===== src/rtl/pipeline_hazard_ctrl_if.sv =====
// Pipeline-to-hazard-controller bundle: ID/EX/MEM/WB stage status in, stall/flush controls out.
interface pipeline_hazard_ctrl_if #(
    parameter int CNT_W = 16
);
    logic [4:0]       IF_ID_Rs;
    logic [4:0]       IF_ID_Rt;
    logic             IF_ID_UsesRs;
    logic             IF_ID_UsesRt;
    logic             IF_ID_Halt;
    logic             ID_EX_RegWrite;
    logic [4:0]       ID_EX_WriteReg;
    logic             EX_MEM_RegWrite;
    logic [4:0]       EX_MEM_WriteReg;
    logic             MEM_WB_RegWrite;
    logic [4:0]       MEM_WB_WriteReg;
    logic             EX_MEM_Branch;
    logic             EX_MEM_Zero;
    logic             EX_MEM_Jump;
    logic             PC_Write;
    logic             IF_ID_Write;
    logic             ID_EX_Bubble;
    logic             IF_ID_Flush;
    logic             EX_MEM_Flush;
    logic [CNT_W-1:0] StallCount;
    logic [CNT_W-1:0] FlushCount;
    logic             Halted;
    logic             StallErr;

    // datapath side
    modport master (
        output IF_ID_Rs, IF_ID_Rt, IF_ID_UsesRs, IF_ID_UsesRt, IF_ID_Halt,
               ID_EX_RegWrite, ID_EX_WriteReg, EX_MEM_RegWrite, EX_MEM_WriteReg,
               MEM_WB_RegWrite, MEM_WB_WriteReg, EX_MEM_Branch, EX_MEM_Zero, EX_MEM_Jump,
        input  PC_Write, IF_ID_Write, ID_EX_Bubble, IF_ID_Flush, EX_MEM_Flush,
               StallCount, FlushCount, Halted, StallErr
    );

    // controller side
    modport slave (
        input  IF_ID_Rs, IF_ID_Rt, IF_ID_UsesRs, IF_ID_UsesRt, IF_ID_Halt,
               ID_EX_RegWrite, ID_EX_WriteReg, EX_MEM_RegWrite, EX_MEM_WriteReg,
               MEM_WB_RegWrite, MEM_WB_WriteReg, EX_MEM_Branch, EX_MEM_Zero, EX_MEM_Jump,
        output PC_Write, IF_ID_Write, ID_EX_Bubble, IF_ID_Flush, EX_MEM_Flush,
               StallCount, FlushCount, Halted, StallErr
    );
endinterface


===== src/rtl/pipeline_hazard_ctrl.sv =====
// Sequencing controller for the 5-stage pipeline: init hold, RAW stall (no forwarding),
// redirect flush, halt freeze, stall watchdog and saturating stall/flush counters.
//
// state    | meaning
// ---------+-------------------------------------------------------
// ST_INIT  | post-reset hold of PC and IF/ID for INIT_CYCLES cycles
// ST_RUN   | normal issue
// ST_STALL | RAW hazard stall in progress (same decode as RUN)
// ST_HALT  | fetch frozen, pipeline draining; only reset exits
module pipeline_hazard_ctrl #(
    parameter int INIT_CYCLES = 2,
    parameter int MAX_STALL   = 8,
    parameter bit WB_BYPASS   = 1'b0,
    parameter int CNT_W       = 16
) (
    input  logic Clk,
    input  logic Rst,
    pipeline_hazard_ctrl_if.slave hz
);
    typedef enum logic [1:0] {ST_INIT, ST_RUN, ST_STALL, ST_HALT} state_t;

    localparam logic [3:0]       INIT_LOAD = 4'(INIT_CYCLES - 1);
    localparam logic [7:0]       MAX_RUN   = 8'(MAX_STALL);
    localparam logic [CNT_W-1:0] CNT_MAX   = {CNT_W{1'b1}};
    localparam logic [CNT_W-1:0] CNT_ONE   = {{(CNT_W-1){1'b0}}, 1'b1};

    state_t           state_q, state_d;
    logic [3:0]       init_cnt_q, init_cnt_d;
    logic [7:0]       stall_run_q, stall_run_d;
    logic [CNT_W-1:0] stall_cnt_q, stall_cnt_d;
    logic [CNT_W-1:0] flush_cnt_q, flush_cnt_d;
    logic             halted_q, halted_d;
    logic             stall_err_q, stall_err_d;

    logic pc_write, if_id_write, id_ex_bubble, if_id_flush, ex_mem_flush;
    logic redirect, hazard, rs_hit, rt_hit;

    always_comb begin
        redirect = (hz.EX_MEM_Branch & hz.EX_MEM_Zero) | hz.EX_MEM_Jump;
        rs_hit = hz.IF_ID_UsesRs && (hz.IF_ID_Rs != 5'd0) &&
                 ((hz.ID_EX_RegWrite  && (hz.ID_EX_WriteReg  == hz.IF_ID_Rs)) ||
                  (hz.EX_MEM_RegWrite && (hz.EX_MEM_WriteReg == hz.IF_ID_Rs)) ||
                  (!WB_BYPASS && hz.MEM_WB_RegWrite && (hz.MEM_WB_WriteReg == hz.IF_ID_Rs)));
        rt_hit = hz.IF_ID_UsesRt && (hz.IF_ID_Rt != 5'd0) &&
                 ((hz.ID_EX_RegWrite  && (hz.ID_EX_WriteReg  == hz.IF_ID_Rt)) ||
                  (hz.EX_MEM_RegWrite && (hz.EX_MEM_WriteReg == hz.IF_ID_Rt)) ||
                  (!WB_BYPASS && hz.MEM_WB_RegWrite && (hz.MEM_WB_WriteReg == hz.IF_ID_Rt)));
        hazard = rs_hit | rt_hit;
    end

    always_comb begin
        pc_write     = 1'b0;
        if_id_write  = 1'b0;
        id_ex_bubble = 1'b0;
        if_id_flush  = 1'b0;
        ex_mem_flush = 1'b0;
        state_d      = state_q;
        init_cnt_d   = init_cnt_q;
        stall_run_d  = stall_run_q;
        stall_cnt_d  = stall_cnt_q;
        flush_cnt_d  = flush_cnt_q;
        stall_err_d  = stall_err_q;

        case (state_q)
            ST_INIT: begin
                id_ex_bubble = 1'b1;
                if (init_cnt_q == 4'd0) begin
                    state_d = ST_RUN;
                end else begin
                    init_cnt_d = init_cnt_q - 4'd1;
                end
            end
            ST_RUN, ST_STALL: begin
                if (redirect) begin
                    pc_write     = 1'b1;
                    if_id_write  = 1'b1;
                    if_id_flush  = 1'b1;
                    id_ex_bubble = 1'b1;
                    ex_mem_flush = 1'b1;
                    stall_run_d  = 8'd0;
                    state_d      = ST_RUN;
                    if (flush_cnt_q != CNT_MAX) flush_cnt_d = flush_cnt_q + CNT_ONE;
                end else if (hz.IF_ID_Halt) begin
                    state_d = ST_HALT;
                end else if (hazard) begin
                    id_ex_bubble = 1'b1;
                    if (stall_run_q < MAX_RUN) begin
                        stall_run_d = stall_run_q + 8'd1;
                        state_d     = ST_STALL;
                        if (stall_cnt_q != CNT_MAX) stall_cnt_d = stall_cnt_q + CNT_ONE;
                    end else begin
                        stall_err_d = 1'b1;
                        state_d     = ST_HALT;
                    end
                end else begin
                    pc_write    = 1'b1;
                    if_id_write = 1'b1;
                    stall_run_d = 8'd0;
                    state_d     = ST_RUN;
                end
            end
            ST_HALT: begin
                id_ex_bubble = 1'b1;
            end
            default: begin
                id_ex_bubble = 1'b1;
                state_d      = ST_INIT;
            end
        endcase

        halted_d = (state_d == ST_HALT);
    end

    always_ff @(posedge Clk or negedge Rst) begin
        if (!Rst) begin
            state_q     <= ST_INIT;
            init_cnt_q  <= INIT_LOAD;
            stall_run_q <= 8'd0;
            stall_cnt_q <= '0;
            flush_cnt_q <= '0;
            halted_q    <= 1'b0;
            stall_err_q <= 1'b0;
        end else begin
            state_q     <= state_d;
            init_cnt_q  <= init_cnt_d;
            stall_run_q <= stall_run_d;
            stall_cnt_q <= stall_cnt_d;
            flush_cnt_q <= flush_cnt_d;
            halted_q    <= halted_d;
            stall_err_q <= stall_err_d;
        end
    end

    assign hz.PC_Write     = pc_write;
    assign hz.IF_ID_Write  = if_id_write;
    assign hz.ID_EX_Bubble = id_ex_bubble;
    assign hz.IF_ID_Flush  = if_id_flush;
    assign hz.EX_MEM_Flush = ex_mem_flush;
    assign hz.StallCount   = stall_cnt_q;
    assign hz.FlushCount   = flush_cnt_q;
    assign hz.Halted       = halted_q;
    assign hz.StallErr     = stall_err_q;
endmodule


===== src/flat_wrapper.sv =====
// flat-port wrapper written by rule: the top's interface ports become plain ports
module pipeline_hazard_ctrl_flat 
#(
    parameter int INIT_CYCLES = 2,
    parameter int MAX_STALL   = 8,
    parameter bit WB_BYPASS   = 1'b0,
    parameter int CNT_W       = 16
)
  (Clk, Rst, hz_IF_ID_Rs, hz_IF_ID_Rt, hz_IF_ID_UsesRs, hz_IF_ID_UsesRt, hz_IF_ID_Halt, hz_ID_EX_RegWrite, hz_ID_EX_WriteReg, hz_EX_MEM_RegWrite, hz_EX_MEM_WriteReg, hz_MEM_WB_RegWrite, hz_MEM_WB_WriteReg, hz_EX_MEM_Branch, hz_EX_MEM_Zero, hz_EX_MEM_Jump, hz_PC_Write, hz_IF_ID_Write, hz_ID_EX_Bubble, hz_IF_ID_Flush, hz_EX_MEM_Flush, hz_StallCount, hz_FlushCount, hz_Halted, hz_StallErr);
  pipeline_hazard_ctrl_if #(.CNT_W(CNT_W)) hz_i ();
  input  logic Clk;
  input  logic Rst;
  input wire logic [$bits(hz_i.IF_ID_Rs)-1:0] hz_IF_ID_Rs;
  input wire logic [$bits(hz_i.IF_ID_Rt)-1:0] hz_IF_ID_Rt;
  input wire logic [$bits(hz_i.IF_ID_UsesRs)-1:0] hz_IF_ID_UsesRs;
  input wire logic [$bits(hz_i.IF_ID_UsesRt)-1:0] hz_IF_ID_UsesRt;
  input wire logic [$bits(hz_i.IF_ID_Halt)-1:0] hz_IF_ID_Halt;
  input wire logic [$bits(hz_i.ID_EX_RegWrite)-1:0] hz_ID_EX_RegWrite;
  input wire logic [$bits(hz_i.ID_EX_WriteReg)-1:0] hz_ID_EX_WriteReg;
  input wire logic [$bits(hz_i.EX_MEM_RegWrite)-1:0] hz_EX_MEM_RegWrite;
  input wire logic [$bits(hz_i.EX_MEM_WriteReg)-1:0] hz_EX_MEM_WriteReg;
  input wire logic [$bits(hz_i.MEM_WB_RegWrite)-1:0] hz_MEM_WB_RegWrite;
  input wire logic [$bits(hz_i.MEM_WB_WriteReg)-1:0] hz_MEM_WB_WriteReg;
  input wire logic [$bits(hz_i.EX_MEM_Branch)-1:0] hz_EX_MEM_Branch;
  input wire logic [$bits(hz_i.EX_MEM_Zero)-1:0] hz_EX_MEM_Zero;
  input wire logic [$bits(hz_i.EX_MEM_Jump)-1:0] hz_EX_MEM_Jump;
  output wire logic [$bits(hz_i.PC_Write)-1:0] hz_PC_Write;
  output wire logic [$bits(hz_i.IF_ID_Write)-1:0] hz_IF_ID_Write;
  output wire logic [$bits(hz_i.ID_EX_Bubble)-1:0] hz_ID_EX_Bubble;
  output wire logic [$bits(hz_i.IF_ID_Flush)-1:0] hz_IF_ID_Flush;
  output wire logic [$bits(hz_i.EX_MEM_Flush)-1:0] hz_EX_MEM_Flush;
  output wire logic [$bits(hz_i.StallCount)-1:0] hz_StallCount;
  output wire logic [$bits(hz_i.FlushCount)-1:0] hz_FlushCount;
  output wire logic [$bits(hz_i.Halted)-1:0] hz_Halted;
  output wire logic [$bits(hz_i.StallErr)-1:0] hz_StallErr;
  assign hz_i.IF_ID_Rs = hz_IF_ID_Rs;
  assign hz_i.IF_ID_Rt = hz_IF_ID_Rt;
  assign hz_i.IF_ID_UsesRs = hz_IF_ID_UsesRs;
  assign hz_i.IF_ID_UsesRt = hz_IF_ID_UsesRt;
  assign hz_i.IF_ID_Halt = hz_IF_ID_Halt;
  assign hz_i.ID_EX_RegWrite = hz_ID_EX_RegWrite;
  assign hz_i.ID_EX_WriteReg = hz_ID_EX_WriteReg;
  assign hz_i.EX_MEM_RegWrite = hz_EX_MEM_RegWrite;
  assign hz_i.EX_MEM_WriteReg = hz_EX_MEM_WriteReg;
  assign hz_i.MEM_WB_RegWrite = hz_MEM_WB_RegWrite;
  assign hz_i.MEM_WB_WriteReg = hz_MEM_WB_WriteReg;
  assign hz_i.EX_MEM_Branch = hz_EX_MEM_Branch;
  assign hz_i.EX_MEM_Zero = hz_EX_MEM_Zero;
  assign hz_i.EX_MEM_Jump = hz_EX_MEM_Jump;
  assign hz_PC_Write = hz_i.PC_Write;
  assign hz_IF_ID_Write = hz_i.IF_ID_Write;
  assign hz_ID_EX_Bubble = hz_i.ID_EX_Bubble;
  assign hz_IF_ID_Flush = hz_i.IF_ID_Flush;
  assign hz_EX_MEM_Flush = hz_i.EX_MEM_Flush;
  assign hz_StallCount = hz_i.StallCount;
  assign hz_FlushCount = hz_i.FlushCount;
  assign hz_Halted = hz_i.Halted;
  assign hz_StallErr = hz_i.StallErr;
  pipeline_hazard_ctrl #(.INIT_CYCLES(INIT_CYCLES), .MAX_STALL(MAX_STALL), .WB_BYPASS(WB_BYPASS), .CNT_W(CNT_W)) u_core (.Clk(Clk), .Rst(Rst), .hz(hz_i));
endmodule

===== config.mk =====
export PLATFORM = asap7
export DESIGN_NAME = pipeline_hazard_ctrl_flat
export DESIGN_NICKNAME = d
export VERILOG_FILES = /design/src/rtl/pipeline_hazard_ctrl_if.sv /design/src/rtl/pipeline_hazard_ctrl.sv /design/src/flat_wrapper.sv
export SDC_FILE = /design/constraint.sdc
export NUM_CORES = 1
export LEC_CHECK = 0
export BUFFER_PORTS_ARGS = -buffer_cell BUFx4_ASAP7_75t_R
export CAP_MARGIN = 5
export CORE_AREA = 2.5 2.5 11.6 15.3
export CORNER = WC
export CTS_BUF_LIST = BUFx8_ASAP7_75t_R
export CTS_CLUSTER_DIAMETER = 5
export CTS_CLUSTER_SIZE = 10
export DETAILED_ROUTE_END_ITERATION = 10
export DIE_AREA = 0 0 14.1 17.8
export PLACE_DENSITY = 0.64
export SETUP_SLACK_MARGIN = 50.0
export SKIP_CTS_REPAIR_TIMING = 1
export SYNTH_ARGS = -nofsm -noshare
export SYNTH_HDL_FRONTEND = slang
export SYNTH_SLANG_ARGS = --single-unit

===== constraint.sdc =====
# times in ps, capacitances in fF
create_clock -name Clk -period 700 [get_ports Clk]
set_clock_uncertainty 10 [all_clocks]
set_input_delay 70 -clock Clk [delete_from_list [all_inputs] [get_ports Clk]]
set_output_delay 70 -clock Clk [all_outputs]
set_load 2 [all_outputs]

======== Word-level counts from Yosys, hierarchy flattened ========
Cells that the tools add are included.
word-level totals
  register bits after elaboration ......... 48
  input bits .............................. 36
  word-level logic and storage cells ...... 78
cells by class
  $add $sub $neg .......................... 4
  order comparisons ....................... 1
  equal/unequal tests ..................... 14
  muxes and demuxes ....................... 20
  bitwise operators ....................... 7
  reduce and logical (&&, ||, !) cells .... 25
operator list
  cell                                                                           count
  16-bit by 1-bit adder with 16-bit output (second input constant)               2
  8-bit 2-to-1 mux                                                               4
  16-bit != test (second input constant)                                         2
  5-bit equality test                                                            6
  1-bit logical AND                                                              10
  1-bit 2-to-1 mux                                                               10
  5-bit nonzero test                                                             2
  8-bit by 1-bit adder with 8-bit output (second input constant)                 1
  8-bit by 4-bit less-than comparator with 1-bit output (second input constant)  1
  2-bit 2-to-1 mux                                                               4
  2-bit equality test (second input constant)                                    3
  3-bit AND reduction                                                            2
  6-bit AND reduction                                                            1
  5-bit AND reduction                                                            1
  4-bit logical NOT                                                              1
  1-bit logical OR                                                               4
  1-bit NOT                                                                      4
  2-bit case mux with 2 select lines                                             1
  2-bit OR reduction                                                             2
  4-bit by 1-bit subtractor with 4-bit output (second input constant)            1
  3-bit by 2-bit != test with 1-bit output (second input constant)               1
  2-bit by 1-bit equality test with 1-bit output (second input constant)         1
  2-bit logical NOT                                                              1
  2-bit by 1-bit != test with 1-bit output (second input constant)               1
  4 further kinds                                                                5

======== Longest topological paths before layout ========
Gate-level depths: netlist of run 1.
  word-level depth ........................ 11
  gate-level depth with buffers ........... 8

======== Worst setup path after synthesis of run 1 ========
OpenSTA, ideal clock, no wires.
  kind .................................... reg2reg
  start ................................... register u_core.stall_cnt_q[2], in the netlist u_core.hz.StallCount[2]
  end ..................................... register u_core.stall_cnt_q[8], in the netlist u_core.hz.StallCount[8]
  library setup time ...................... 38.3 ps
  arrival ................................. 488.4 ps
  path slack .............................. 163.3 ps
  cell stages (with the launch flop) ...... 8
  path buffers ............................ 0
  period minus slack after synthesis ...... 536.7 ps
  path through ............................ DFFASRHQNx1 > OR5x2 > OR5x1 > OR4x1 > OR2x6 > INVx5 > OR4x1 > XNOR2x1
on the way
  word-level cells in the longest chain between the ends .. 2
RTL lines
  element                                                                                           RTL line                     source
  start: declaration                                                                                pipeline_hazard_ctrl.sv:30   logic [CNT_W-1:0] stall_cnt_q, stall_cnt_d;
  start signal: assignment                                                                          pipeline_hazard_ctrl.sv:127  stall_cnt_q <= stall_cnt_d;
  parallel branches: the longest is 2 deep, another holds 16-bit by 1-bit adder with 16-bit output  --
Parallel ways; which one is timed is not known.
A chain may end at the register's enable or synchronous reset.

======== Final worst setup path of run 1 ========
  start ................................... register u_core.stall_cnt_q[2], in the netlist u_core.hz.StallCount[2]
  end ..................................... register u_core.stall_cnt_q[11], in the netlist u_core.hz.StallCount[11]
Same word-level chain as after synthesis.

==> flow_results.org, run 1 <==
** Floorplanning
- The floorplan step set the die width to 14.1 um.
- Area of the die :: 251 um2
- Standard-cell rows :: 46
- Number of placed I/O pins :: 75
- Starting Density :: 0.387
- The die is 17.8 um tall.
- The floorplan step defined a core boundary enclosing 112 um2.

** Worst setup path
- In this design, the stage delay of the slowest critical-path cell is 113 ps.
- The slowest stage of the critical path belongs to the cell DFFASRHQNx1_ASAP7_75t_R.
- Worst path required time :: 730 ps
- The critical path is of the reg2reg type.
- Worst setup path end :: u_core.hz.StallCount[11]
- Counting stages on the worst path, the most repeated cell is OR4x1_ASAP7_75t_R.
- The worst register-to-register path begins at u_core.hz.StallCount[2].
- STA classifies the critical path endpoint as a flop.
- The number of buffers and inverters on the critical path is 1.
- For the worst flop-to-flop path, the logic depth is 7.
- Logic depth of the worst setup path including buffers :: 7
- The most critical setup path has its startpoint at u_core.hz.StallCount[2].
- In this run the critical register-to-register path is captured at u_core.hz.StallCount[11].
- The worst setup path is launched from a flop.
- Data arrival time of the worst path :: 586 ps
- CP Max Fanout :: 8
- The worst register-to-register path has a setup slack of 144 ps.
- CP cell instances :: OR5x2, OR5x1, OR4x1, OR2x6, INVx5, OR4x1, XNOR2x1
- Kind of cell adding the most delay to the critical path :: simple AND/OR/NAND/NOR gates

** Clock network
- Clock latency reported for the late side of the worst-skew pair :: 69 ps
- Root Driver :: BUFx8_ASAP7_75t_R
- The tree built by TritonCTS fans out to 48 sinks.
- CTS clk-pin slew, worst paths :: 25 ps
- Clock buffer depth :: 2
- Clock tree from TritonCTS :: built
- CTS built an H-tree with a depth of 2.
- Counting the buffers created by CTS gives 5.

** Global route
- The via count of the first global-routing pass came to 2879.
- Entering global routing, the biggest net connects 49 pins.
- The global routing stage identified its most utilized layer as M3.
- In the global route stage, M4 resource usage came out at 0.0346.
- GR Util All Layers :: 0.0475
- After global routing the overflow that remains totals 0.
- For this run, global-route usage on M3 was measured as 0.0949.
- In the global route stage, M2 resource usage came out at 0.0882.
- Global-route wire length before repair :: 1540 um

** Detailed routing
- For this run, design rule violations remaining after detail routing come to 0.
- First-pass iteration count of the detailed router :: 3
- After detailed routing, the average wire length per cell comes to 1.91 um.
- Overall routed net length :: 963 um
- In this run the remaining antenna-violating nets after routing total 0.
- First-iteration detailed-routing DRC count :: 68
- Via density per instance :: 5.75
- Vias after detailed routing :: 2902

** Synthesis
- Sequential element share of the synthesized area :: 0.419
- For this run, the leading register cell type out of synthesis is DFFASRHQNx1_ASAP7_75t_R.
- Synthesized instance count :: 289
- In the synthesized netlist the async set-or-reset flop fraction comes to 1.00.
- The netlist uses 36 different library cells.
- Netlist Area Pre-Place :: 43.4 um2
- Total number of yosys warnings :: 1
- Average cell area after synthesis :: 0.150 um2
- Post-synthesis sequential element count :: 48

** Timing
- Relative slew margins :: 0.441
- Worst-Margin Slew :: 179 ps
- Number of hold violations in the final report :: 0
- Setup violations remaining at the end of the flow were counted as 0.
- In the post-route analysis, the smallest setup slack over all paths is 144 ps.
- Counting I/O delays and the setup requirement, the final critical path takes 556 ps.
- Maximum clock frequency :: 1.80 GHz
- RSZ-0062 raised after global routing :: false
- Final worst-path cycle share :: 0.795
- Summed over all failing endpoints, the final setup total negative slack is 0 ps.
- Final Max Slew Viols :: 0

** Pwr
- In this run the static leakage power is 0.669 uW.
- After layout, the design draws a total of 128 uW.
- Max VDD drop :: 0.000848 V
- Power density over cell area :: 2260 nW/um2

** Layout
- Final design utilization :: 0.504
- Proportion of layout cells with a drive suffix above 1 :: 0.402
- The library cells used most frequently in the layout, excluding fill and tap cells, are BUFx4_ASAP7_75t_R (74), INVx1_ASAP7_75t_R (48), DFFASRHQNx1_ASAP7_75t_R (48), TIEHIx1_ASAP7_75t_R (48), XNOR2x2_ASAP7_75t_R (36).
- Number of antenna cells inserted :: 0
- Signed area change from the synthesized netlist to the final layout :: 30.0%
- Layout net count :: 449
- The library cell used most frequently in the layout, excluding fill and tap cells, is BUFx4_ASAP7_75t_R.

** Status
- Result of the run :: complete, no violations

** Run
- Maximum capacitance violations :: 0

** Place
- Minimum setup slack after placement :: 145 ps
- Global placer's final weighted congestion :: 0.540
- After legalization and detailed placement, the total HPWL measured 810 um.
- Count of input and output buffers :: 74

** Min path
- The worst hold path belongs to the class in2async.
per-layer routing:
layer | vias up | routed length (um) | part of all wire
M1 | 1125 | - | -
M2 | 1608 | 320 | 0.33
M3 | 141 | 477 | 0.50
M4 | 28 | 136 | 0.14
M5 | 0 | 29 | 0.030
M6 | 0 | 0 | 0
M7 | - | 0 | 0
how the worst min path moves through the flow:
stage / from / endpoint / slack [ps] / cells after the start
floorplan: Rst / u_core.init_cnt_q[0] / 17 / 0
global placement: u_core.init_cnt_q[3] / u_core.init_cnt_q[3] / 76 / 1
global route: Rst / u_core.hz.StallCount[15] / 28 / 1
finish: Rst / u_core.init_cnt_q[1] / 26 / 1
detailed placement: u_core.init_cnt_q[3] / u_core.init_cnt_q[3] / 77 / 1
CTS: Rst / u_core.hz.StallCount[15] / 27 / 1
worst reg2reg max path: stages (launching register included):
cell and delay (ps):
DFFASRHQNx1_ASAP7_75t_R 113, OR5x2_ASAP7_75t_R 103, OR5x1_ASAP7_75t_R 87, OR4x1_ASAP7_75t_R 75, OR2x6_ASAP7_75t_R 54, INVx5_ASAP7_75t_R 18, OR4x1_ASAP7_75t_R 33, XNOR2x1_ASAP7_75t_R 34
area by class of cell:
| type | instances | area (um2) |
|---|---|---|
| fill | 636 | 55.6 |
| multi-input combinational | 187 | 22.6 |
| sequential | 48 | 18.2 |
| timing repair buffer | 74 | 7.55 |
| tap | 92 | 2.68 |
| inverter | 49 | 2.20 |
| tie | 48 | 2.10 |
| clock buffer | 5 | 0.875 |
| clock inverter | 2 | 0.146 |
flip-flops by register name, summed over array words and instances (netlist names):
| signal | count |
|---|---|
| u_core.hz.FlushCount | 16 |
| u_core.hz.Halted | 1 |
| u_core.hz.StallCount | 16 |
| u_core.init_cnt_q | 4 |
| u_core.stall_run_q | 8 |
| u_core.hz.StallErr | 1 |
| u_core.state_q | 2 |
per-stage QoR:
step                area [um2]  hold WS, ps  cells
detailed placement        55.4         76.7    498
global placement          55.4         75.6    498
CTS                       56.4         27.2    505
finish                    56.4         25.7    505
floorplan                 45.4         17.2    336
global route              56.4         27.6    505
cell usage after synthesis (5+ instances only):
cell / number / area [um2]
OA21x2_ASAP7_75t_R: 11 / 1.12
XNOR2x2_ASAP7_75t_R: 36 / 5.77
OR4x1_ASAP7_75t_R: 15 / 1.53
DFFASRHQNx1_ASAP7_75t_R: 48 / 18.2
OAI21x1_ASAP7_75t_R: 10 / 1.17
OR2x2_ASAP7_75t_R: 5 / 0.437
XNOR2x1_ASAP7_75t_R: 15 / 2.62
OR3x1_ASAP7_75t_R: 13 / 1.14
NAND2x1_ASAP7_75t_R: 5 / 0.437
AND2x2_ASAP7_75t_R: 14 / 1.22
INVx1_ASAP7_75t_R: 48 / 2.10
NOR2x1_ASAP7_75t_R: 14 / 1.22
AND3x1_ASAP7_75t_R: 8 / 0.700
AND4x1_ASAP7_75t_R: 8 / 0.816
report_power, final:
part           leakage [uW]  switching [uW]  internal (uW)
registers             0.111            4.02           49.6
logic                 0.540            13.7           19.2
clock network        0.0186            20.5           20.0
cell families after synthesis:
| group | Yosys count | share of synthesized area |
|---|---|---|
| AOI/OAI and AO/OA | 38 | 0.108 |
| buffers and inverters | 53 | 0.0575 |
| xor gates and xnor gates | 53 | 0.201 |
| DFF | 48 | 0.419 |
| adders and majority gates | 1 | 0.00303 |
| other | 1 | 0.00101 |
| and+or+nand+nor | 95 | 0.210 |
(Power assumes the default switching activity.)
==> inputs of run 2 (changes only) <==
==> constraint.sdc (replaced) <==
# times in ps, capacitances in fF
create_clock -name Clk -period 560 [get_ports Clk]
set_clock_uncertainty 10 [all_clocks]
set_input_delay 56 -clock Clk [delete_from_list [all_inputs] [get_ports Clk]]
set_output_delay 56 -clock Clk [all_outputs]
set_load 2 [all_outputs]
==> run 2 against run 1 <==
Total power is 31% higher. Cell count rose by 3.6%. Largest power group unchanged. Clock-buffer cell count increased by 1. Via count grew 3.6%. Critical path depth stayed put. Combinational power up 33%. Sequential share of layout area fell by 0.81 points. Register-to-register slack got worse by 98 ps.
==> flow_results.org, run 2 (same netlist as run 1, synthesis figures left out) <==
** Timing
- In the final timing run, aggregate negative setup slack is 0 ps.
- The final count of hold timing violations is 0.
- Worst-Margin Slew :: 189 ps
- Hold slack final :: 1.99 ps
- Relative slew margins :: 0.409
- Final Max Slew Viols :: 0
- Setup violations remaining at the end of the flow were counted as 0.
- Final worst-path cycle share :: 0.918
- Setup repair after global routing could not meet its margin everywhere.
- The smallest clock period supported by the final layout is computed as 514 ps.
- Maximum clock frequency :: 1.95 GHz

** Place
- After legalization and detailed placement, the total HPWL measured 809 um.
- Count of input and output buffers :: 74
- The congestion estimate from routability-driven global placement came to 0.544.

** Clock network
- The clock passes through at most 2 buffers.
- The H-tree was split into 2 levels.
- The tree built by TritonCTS fans out to 48 sinks.
- After clock tree synthesis, the clock-pin slew on the worst setup and hold paths is 27 ps.
- In this run the clock root is driven by a BUFx8_ASAP7_75t_R.
- TritonCTS built the clock tree.
- Clock latency reported for the late side of the worst-skew pair :: 70 ps
- In this run, CTS created clock tree buffers numbering 5.

** Layout
- Most frequent cells in the layout :: BUFx4_ASAP7_75t_R (74), INVx1_ASAP7_75t_R (48), DFFASRHQNx1_ASAP7_75t_R (48), TIEHIx1_ASAP7_75t_R (48), XNOR2x2_ASAP7_75t_R (36)
- Leaving out fill and tap cells, the most frequent cell in the layout is BUFx4_ASAP7_75t_R.
- Proportion of layout cells with a drive suffix above 1 :: 0.429
- The repair_antennas step left the layout with diodes totalling 0.
- Layout net count :: 466
- Final design utilization :: 0.517
- Signed area change from the synthesized netlist to the final layout :: 33.4%

** Pwr
- Power density over cell area :: 2900 nW/um2
- Max VDD drop :: 0.00142 V
- Summed over all cells, the static leakage comes to 0.702 uW.
- Final total power :: 168 uW

** Global route
- Entering global routing, the biggest net connects 49 pins.
- The first global-routing pass estimated 1500 um of wire.
- In the global route stage, overall resource usage came out at 0.0461.
- For this run the aggregate overflow at the end of global routing stands at 0.
- The via count of the first global-routing pass came to 2892.

** Floorplanning
- The die covers 251 um2.
- From left edge to right edge, the die measures 14.1 um.
- Standard-cell rows :: 46
- For this configuration, the core starts out at a cell density of 0.387.
- Area of the core :: 112 um2
- The floorplan step set the die height to 17.8 um.
- Number of placed I/O pins :: 75

** Worst setup path
- CP Max Fanout :: 8
- For the worst setup path, the data required time is 591 ps.
- Endpoint class of the critical path :: flop
- The critical path in this run is classified as reg2reg.
- CP startpoint kind :: flop
- STA puts the critical path data arrival time at 545 ps.
- For flop-to-flop paths, the worst setup slack is 46 ps.

** Detailed routing
- First-pass iteration count of the detailed router :: 3
- The first routing iteration left 63 violations.
- Count of antenna-violating nets left after detailed routing :: 0
- Dividing the detail-routed wire length by the instance count gives 1.82 um.
- Dividing the detail-routed via count by the number of cells gives 5.75.
- Vias after detailed routing :: 3006
- Overall routed net length :: 952 um
- Post-route DRC :: 0

** Status
- Result of the run :: complete, no violations

** Min path
- Min-Delay Path Class :: in2async

** Run
- Max-cap violations in this run came to 0.
## run 2: cell types whose count changed in the layout (fill, tap and decap cells not counted)
cell / before / now
BUFx8_ASAP7_75t_R: 5 / 6
INVx4_ASAP7_75t_R: 0 / 2
OR3x2_ASAP7_75t_R: 0 / 1
OR3x1_ASAP7_75t_R: 13 / 12
BUFx2_ASAP7_75t_R: 0 / 17
INVx3_ASAP7_75t_R: 2 / 0
## run 2: metrics by stage
step / setup slack [ps] / cell area (um2) / instances
after global routing: 37.5 / 57.9 / 523
after floorplan: 28.4 / 45.4 / 336
after global placement: 40.7 / 56.1 / 508
after CTS: 36.8 / 57.3 / 516
after detailed placement: 35.3 / 56.1 / 508
final: 46.1 / 57.9 / 523
## run 2: report_power, final
group,switching (uW),total (uW),leakage [uW],internal [uW]
logic,18.6,44.4,0.569,25.3
registers,3.75,65.9,0.111,62.0
clock network,27.5,57.5,0.0226,29.9
total,49.8,168,0.702,117
## run 2: layout make-up
type	instances	area, um2
Clock buffer	6	1.05
Sequential cell	48	18.2
Clock inverter	2	0.175
Tap cell	92	2.68
Fill cell	618	54.2
Inverter	49	2.20
Timing Repair Buffer	91	8.79
Tie cell	48	2.10
Multi-Input combinational cell	187	22.7
## run 2: path summary, 6_finish.rpt
check,start,to,depth (start not counted)
min in group Clk,hz_IF_ID_Halt,u_core.state_q[1],3
max,u_core.hz.StallCount[1],u_core.hz.StallCount[11],7
max reg2reg,u_core.hz.StallCount[1],u_core.hz.StallCount[11],7
min,Rst,u_core.hz.FlushCount[5],1
max in group asynchronous,Rst,u_core.init_cnt_q[0],1
min reg2reg,u_core.hz.StallCount[15],u_core.hz.StallCount[15],1
## run 2: metal layers
metal	wire [um]	global-route usage	vias to the layer above
M2	303	0.0796	1667
M4	165	0.0432	24
M7	0	0	-
M1	-	-	1165
M5	22	0.0118	0
M6	0	0	0
M3	460	0.0915	150
## run 2: worst max-delay path, cell delays in order, from the launching register on
cell	delay (ps)
DFFASRHQNx1_ASAP7_75t_R	93
OR5x2_ASAP7_75t_R	92
OR5x1_ASAP7_75t_R	81
OR4x1_ASAP7_75t_R	72
OR2x6_ASAP7_75t_R	53
INVx5_ASAP7_75t_R	16
OR4x1_ASAP7_75t_R	31
XNOR2x1_ASAP7_75t_R	34
==> inputs of run 3 (changes only) <==
--- a/config.mk
+++ b/config.mk
@@ -15,7 +15,7 @@
 export DETAILED_ROUTE_END_ITERATION = 10
 export DIE_AREA = 0 0 14.1 17.8
 export PLACE_DENSITY = 0.64
-export SETUP_SLACK_MARGIN = 50.0
+export SETUP_SLACK_MARGIN = 30.0
 export SKIP_CTS_REPAIR_TIMING = 1
 export SYNTH_ARGS = -nofsm -noshare
 export SYNTH_HDL_FRONTEND = slang
==> run 3 against run 2 <==
Die area unchanged. Cell count is 1.3% lower. Fmax down 1.4%. Clock power shrank 9.7%. Worst hold slack improved by 6.9 ps. Routed wire length shrank 2.1%. Via count shrank 4.4%. Register-to-register slack worse by 7 ps. Critical path depth did not move. Total power decreased by 3.8%. Setup slack lost 7.2 ps. First-iteration DRC count fell by 54%. Critical path type unchanged.
==> flow_results.org, run 3 (same netlist as run 1, synthesis figures left out) <==
** Status
- Result of the run :: complete, no violations

** Global route
- Pin count of the biggest net entering global routing :: 49
- After global routing the overflow that remains totals 0.
- Across every metal layer, demand over resource in global routing totals 0.0452.
- The first global-routing pass estimated 1460 um of wire.
- The via count of the first global-routing pass was 2850.

** Clock network
- The clock passes through at most 2 buffers.
- The later pin in the worst-skew pair is clocked with a latency of 69 ps.
- Clock tree from TritonCTS :: built
- Maximum level of the CTS H-tree :: 2
- CTS clk-pin slew, worst paths :: 26 ps
- Clock buffer count from CTS :: 5
- The tree is rooted in a BUFx8_ASAP7_75t_R.
- The clock drives 48 sinks.

** Floorplanning
- Area of the die :: 251 um2
- From left edge to right edge, the die measures 14.1 um.
- Starting Density :: 0.387
- DIE HEIGHT :: 17.8 um
- The floorplan has 46 rows.
- Area of the core :: 112 um2
- Number of placed I/O pins :: 75

** Worst setup path
- Along the worst path, the maximum fanout reaches 8.
- STA classifies the critical path endpoint as a flop.
- For the worst setup path, the data required time is 590 ps.
- The worst register-to-register path has a depth of 7.
- Worst flop-to-flop path endpoint :: u_core.hz.StallCount[12]
- The critical path is of the reg2reg type.
- Worst setup path end :: u_core.hz.StallCount[12]
- CP startpoint kind :: flop
- Launching element of the worst setup path :: u_core.hz.StallCount[0]
- For the worst setup path, the data arrival time is 551 ps.
- The worst register-to-register path begins at u_core.hz.StallCount[0].
- Setup slack on the worst reg-to-reg path comes out at 39 ps.

** Detailed routing
- Wire segments on M4 add up to 140 um in the final route.
- Signal routing reaches up to M5.
- Overall routed net length :: 932 um
- For this run, design rule violations remaining after detail routing come to 0.
- Before antenna repair, the detailed router went through 2 iterations.
- After detailed routing, the average wire length per cell comes to 1.81 um.
- Vias after detailed routing :: 2874
- M3 routed wirelength :: 457 um
- First-iteration detailed-routing DRC count :: 29
- The detailed router put a total of 312 um of wire on M2.
- Via density per instance :: 5.57
- The detail route stage leaves a number of antenna-violating nets equal to 0.

** Layout
- Summing all multi-input logic gate instances after layout gives 22.6 um2.
- Number of fillers in the final layout :: 623
- Most common cell after layout, fill and taps aside :: BUFx4_ASAP7_75t_R
- Most frequent cells in the layout :: BUFx4_ASAP7_75t_R (74), INVx1_ASAP7_75t_R (48), DFFASRHQNx1_ASAP7_75t_R (48), TIEHIx1_ASAP7_75t_R (48), XNOR2x2_ASAP7_75t_R (36)
- Cell Count, Final, Fillers Out :: 516
- Final design utilization :: 0.511
- Number of antenna cells inserted :: 0
- Summing all non-filler instances in the final layout gives an area of 57.2 um2.
- Signed area change from the synthesized netlist to the final layout :: 31.9%
- In the final layout, the share of cells above drive strength 1 is 0.417.
- Register area :: 18.2 um2
- Layout net count :: 459

** Timing
- For the finished layout, the period the worst path requires is 521 ps.
- Total Neg Setup Slack :: 0 ps
- For the pin with the worst max-slew slack, the measured transition is 176 ps.
- In the finished design, the share of the clock period the worst path needs comes to 0.931.
- Timing would allow up to 1.92 GHz.
- Measured against its own limit, the worst slew margin works out to 0.449.
- Hold timing on the final database bottoms out at a slack of 8.89 ps.
- RSZ-0062 raised after global routing :: true
- The max-slew violation count is 0.
- The final count of hold timing violations is 0.
- Number of failing setup endpoints in the final timing report :: 0

** Min path
- Min-Delay Path Class :: in2async

** Place
- Routability-driven placement finished with a final weighted congestion of 0.520.
- Placed Instances :: 507
- Half-perimeter wire length after placement :: 803 um
- Placement Cell Area :: 56.0 um2
- Count of input and output buffers :: 74

** Pwr
- Leakage dissipation :: 0.689 uW
- Power density over cell area :: 2820 nW/um2
- IR analysis of the VDD net gives a maximum drop of 0.00140 V.

** Run
- Maximum capacitance violations :: 0
## run 3: power breakdown
| part | internal [uW] | switching [uW] | leakage, uW |
|---|---|---|---|
| logic | 24.6 | 17.8 | 0.559 |
| registers | 62.0 | 4.41 | 0.111 |
| clock network | 25.5 | 26.4 | 0.0197 |
| total | 112 | 48.6 | 0.689 |
## run 3: final cells by class
class / instances / share of cell area
clock buffers: 5 / 0.0153
clock inverters: 3 / 0.00382
inverters: 49 / 0.0385
multi-input cells: 187 / 0.396
flip-flops and latches: 48 / 0.318
well taps: 92 / 0.0469
tie cells: 48 / 0.0367
repair buffers: 84 / 0.145
## run 3: how the worst min path moves through the flow
| stage | startpoint | end | slack [ps] |
|---|---|---|---|
| global placement | u_core.hz.StallCount[15] | u_core.hz.StallCount[15] | 76 |
| global route | Rst | u_core.hz.FlushCount[4] | 13 |
| floorplan | Rst | u_core.init_cnt_q[0] | 3 |
| CTS | Rst | u_core.hz.FlushCount[5] | 13 |
| detailed placement | u_core.init_cnt_q[3] | u_core.init_cnt_q[3] | 77 |
| finish | Rst | u_core.hz.FlushCount[4] | 9 |
## run 3: layer usage
| layer | track usage | vias up |
|---|---|---|
| M3 | 0.0897 | 131 |
| M1 | - | 1152 |
| M4 | 0.0359 | 20 |
| M2 | 0.0834 | 1571 |
| M6 | 0 | 0 |
| M5 | 0.0126 | 0 |
| M7 | 0 | - |
## run 3: per-stage QoR
step	worst slack, ps	power (uW)
after floorplan	28.4	92.0
after global placement	42.1	111
after detailed placement	37.1	111
after CTS	36.7	163
after global routing	22.0	168
final	38.9	161
## run 3: critical path, cell delays in order, from the launching register on
cell and delay (ps):
DFFASRHQNx1_ASAP7_75t_R 107, OR5x2_ASAP7_75t_R 83, OR5x1_ASAP7_75t_R 81, OR4x1_ASAP7_75t_R 75, OR2x6_ASAP7_75t_R 54, INVx5_ASAP7_75t_R 16, OR4x1_ASAP7_75t_R 31, XNOR2x1_ASAP7_75t_R 33
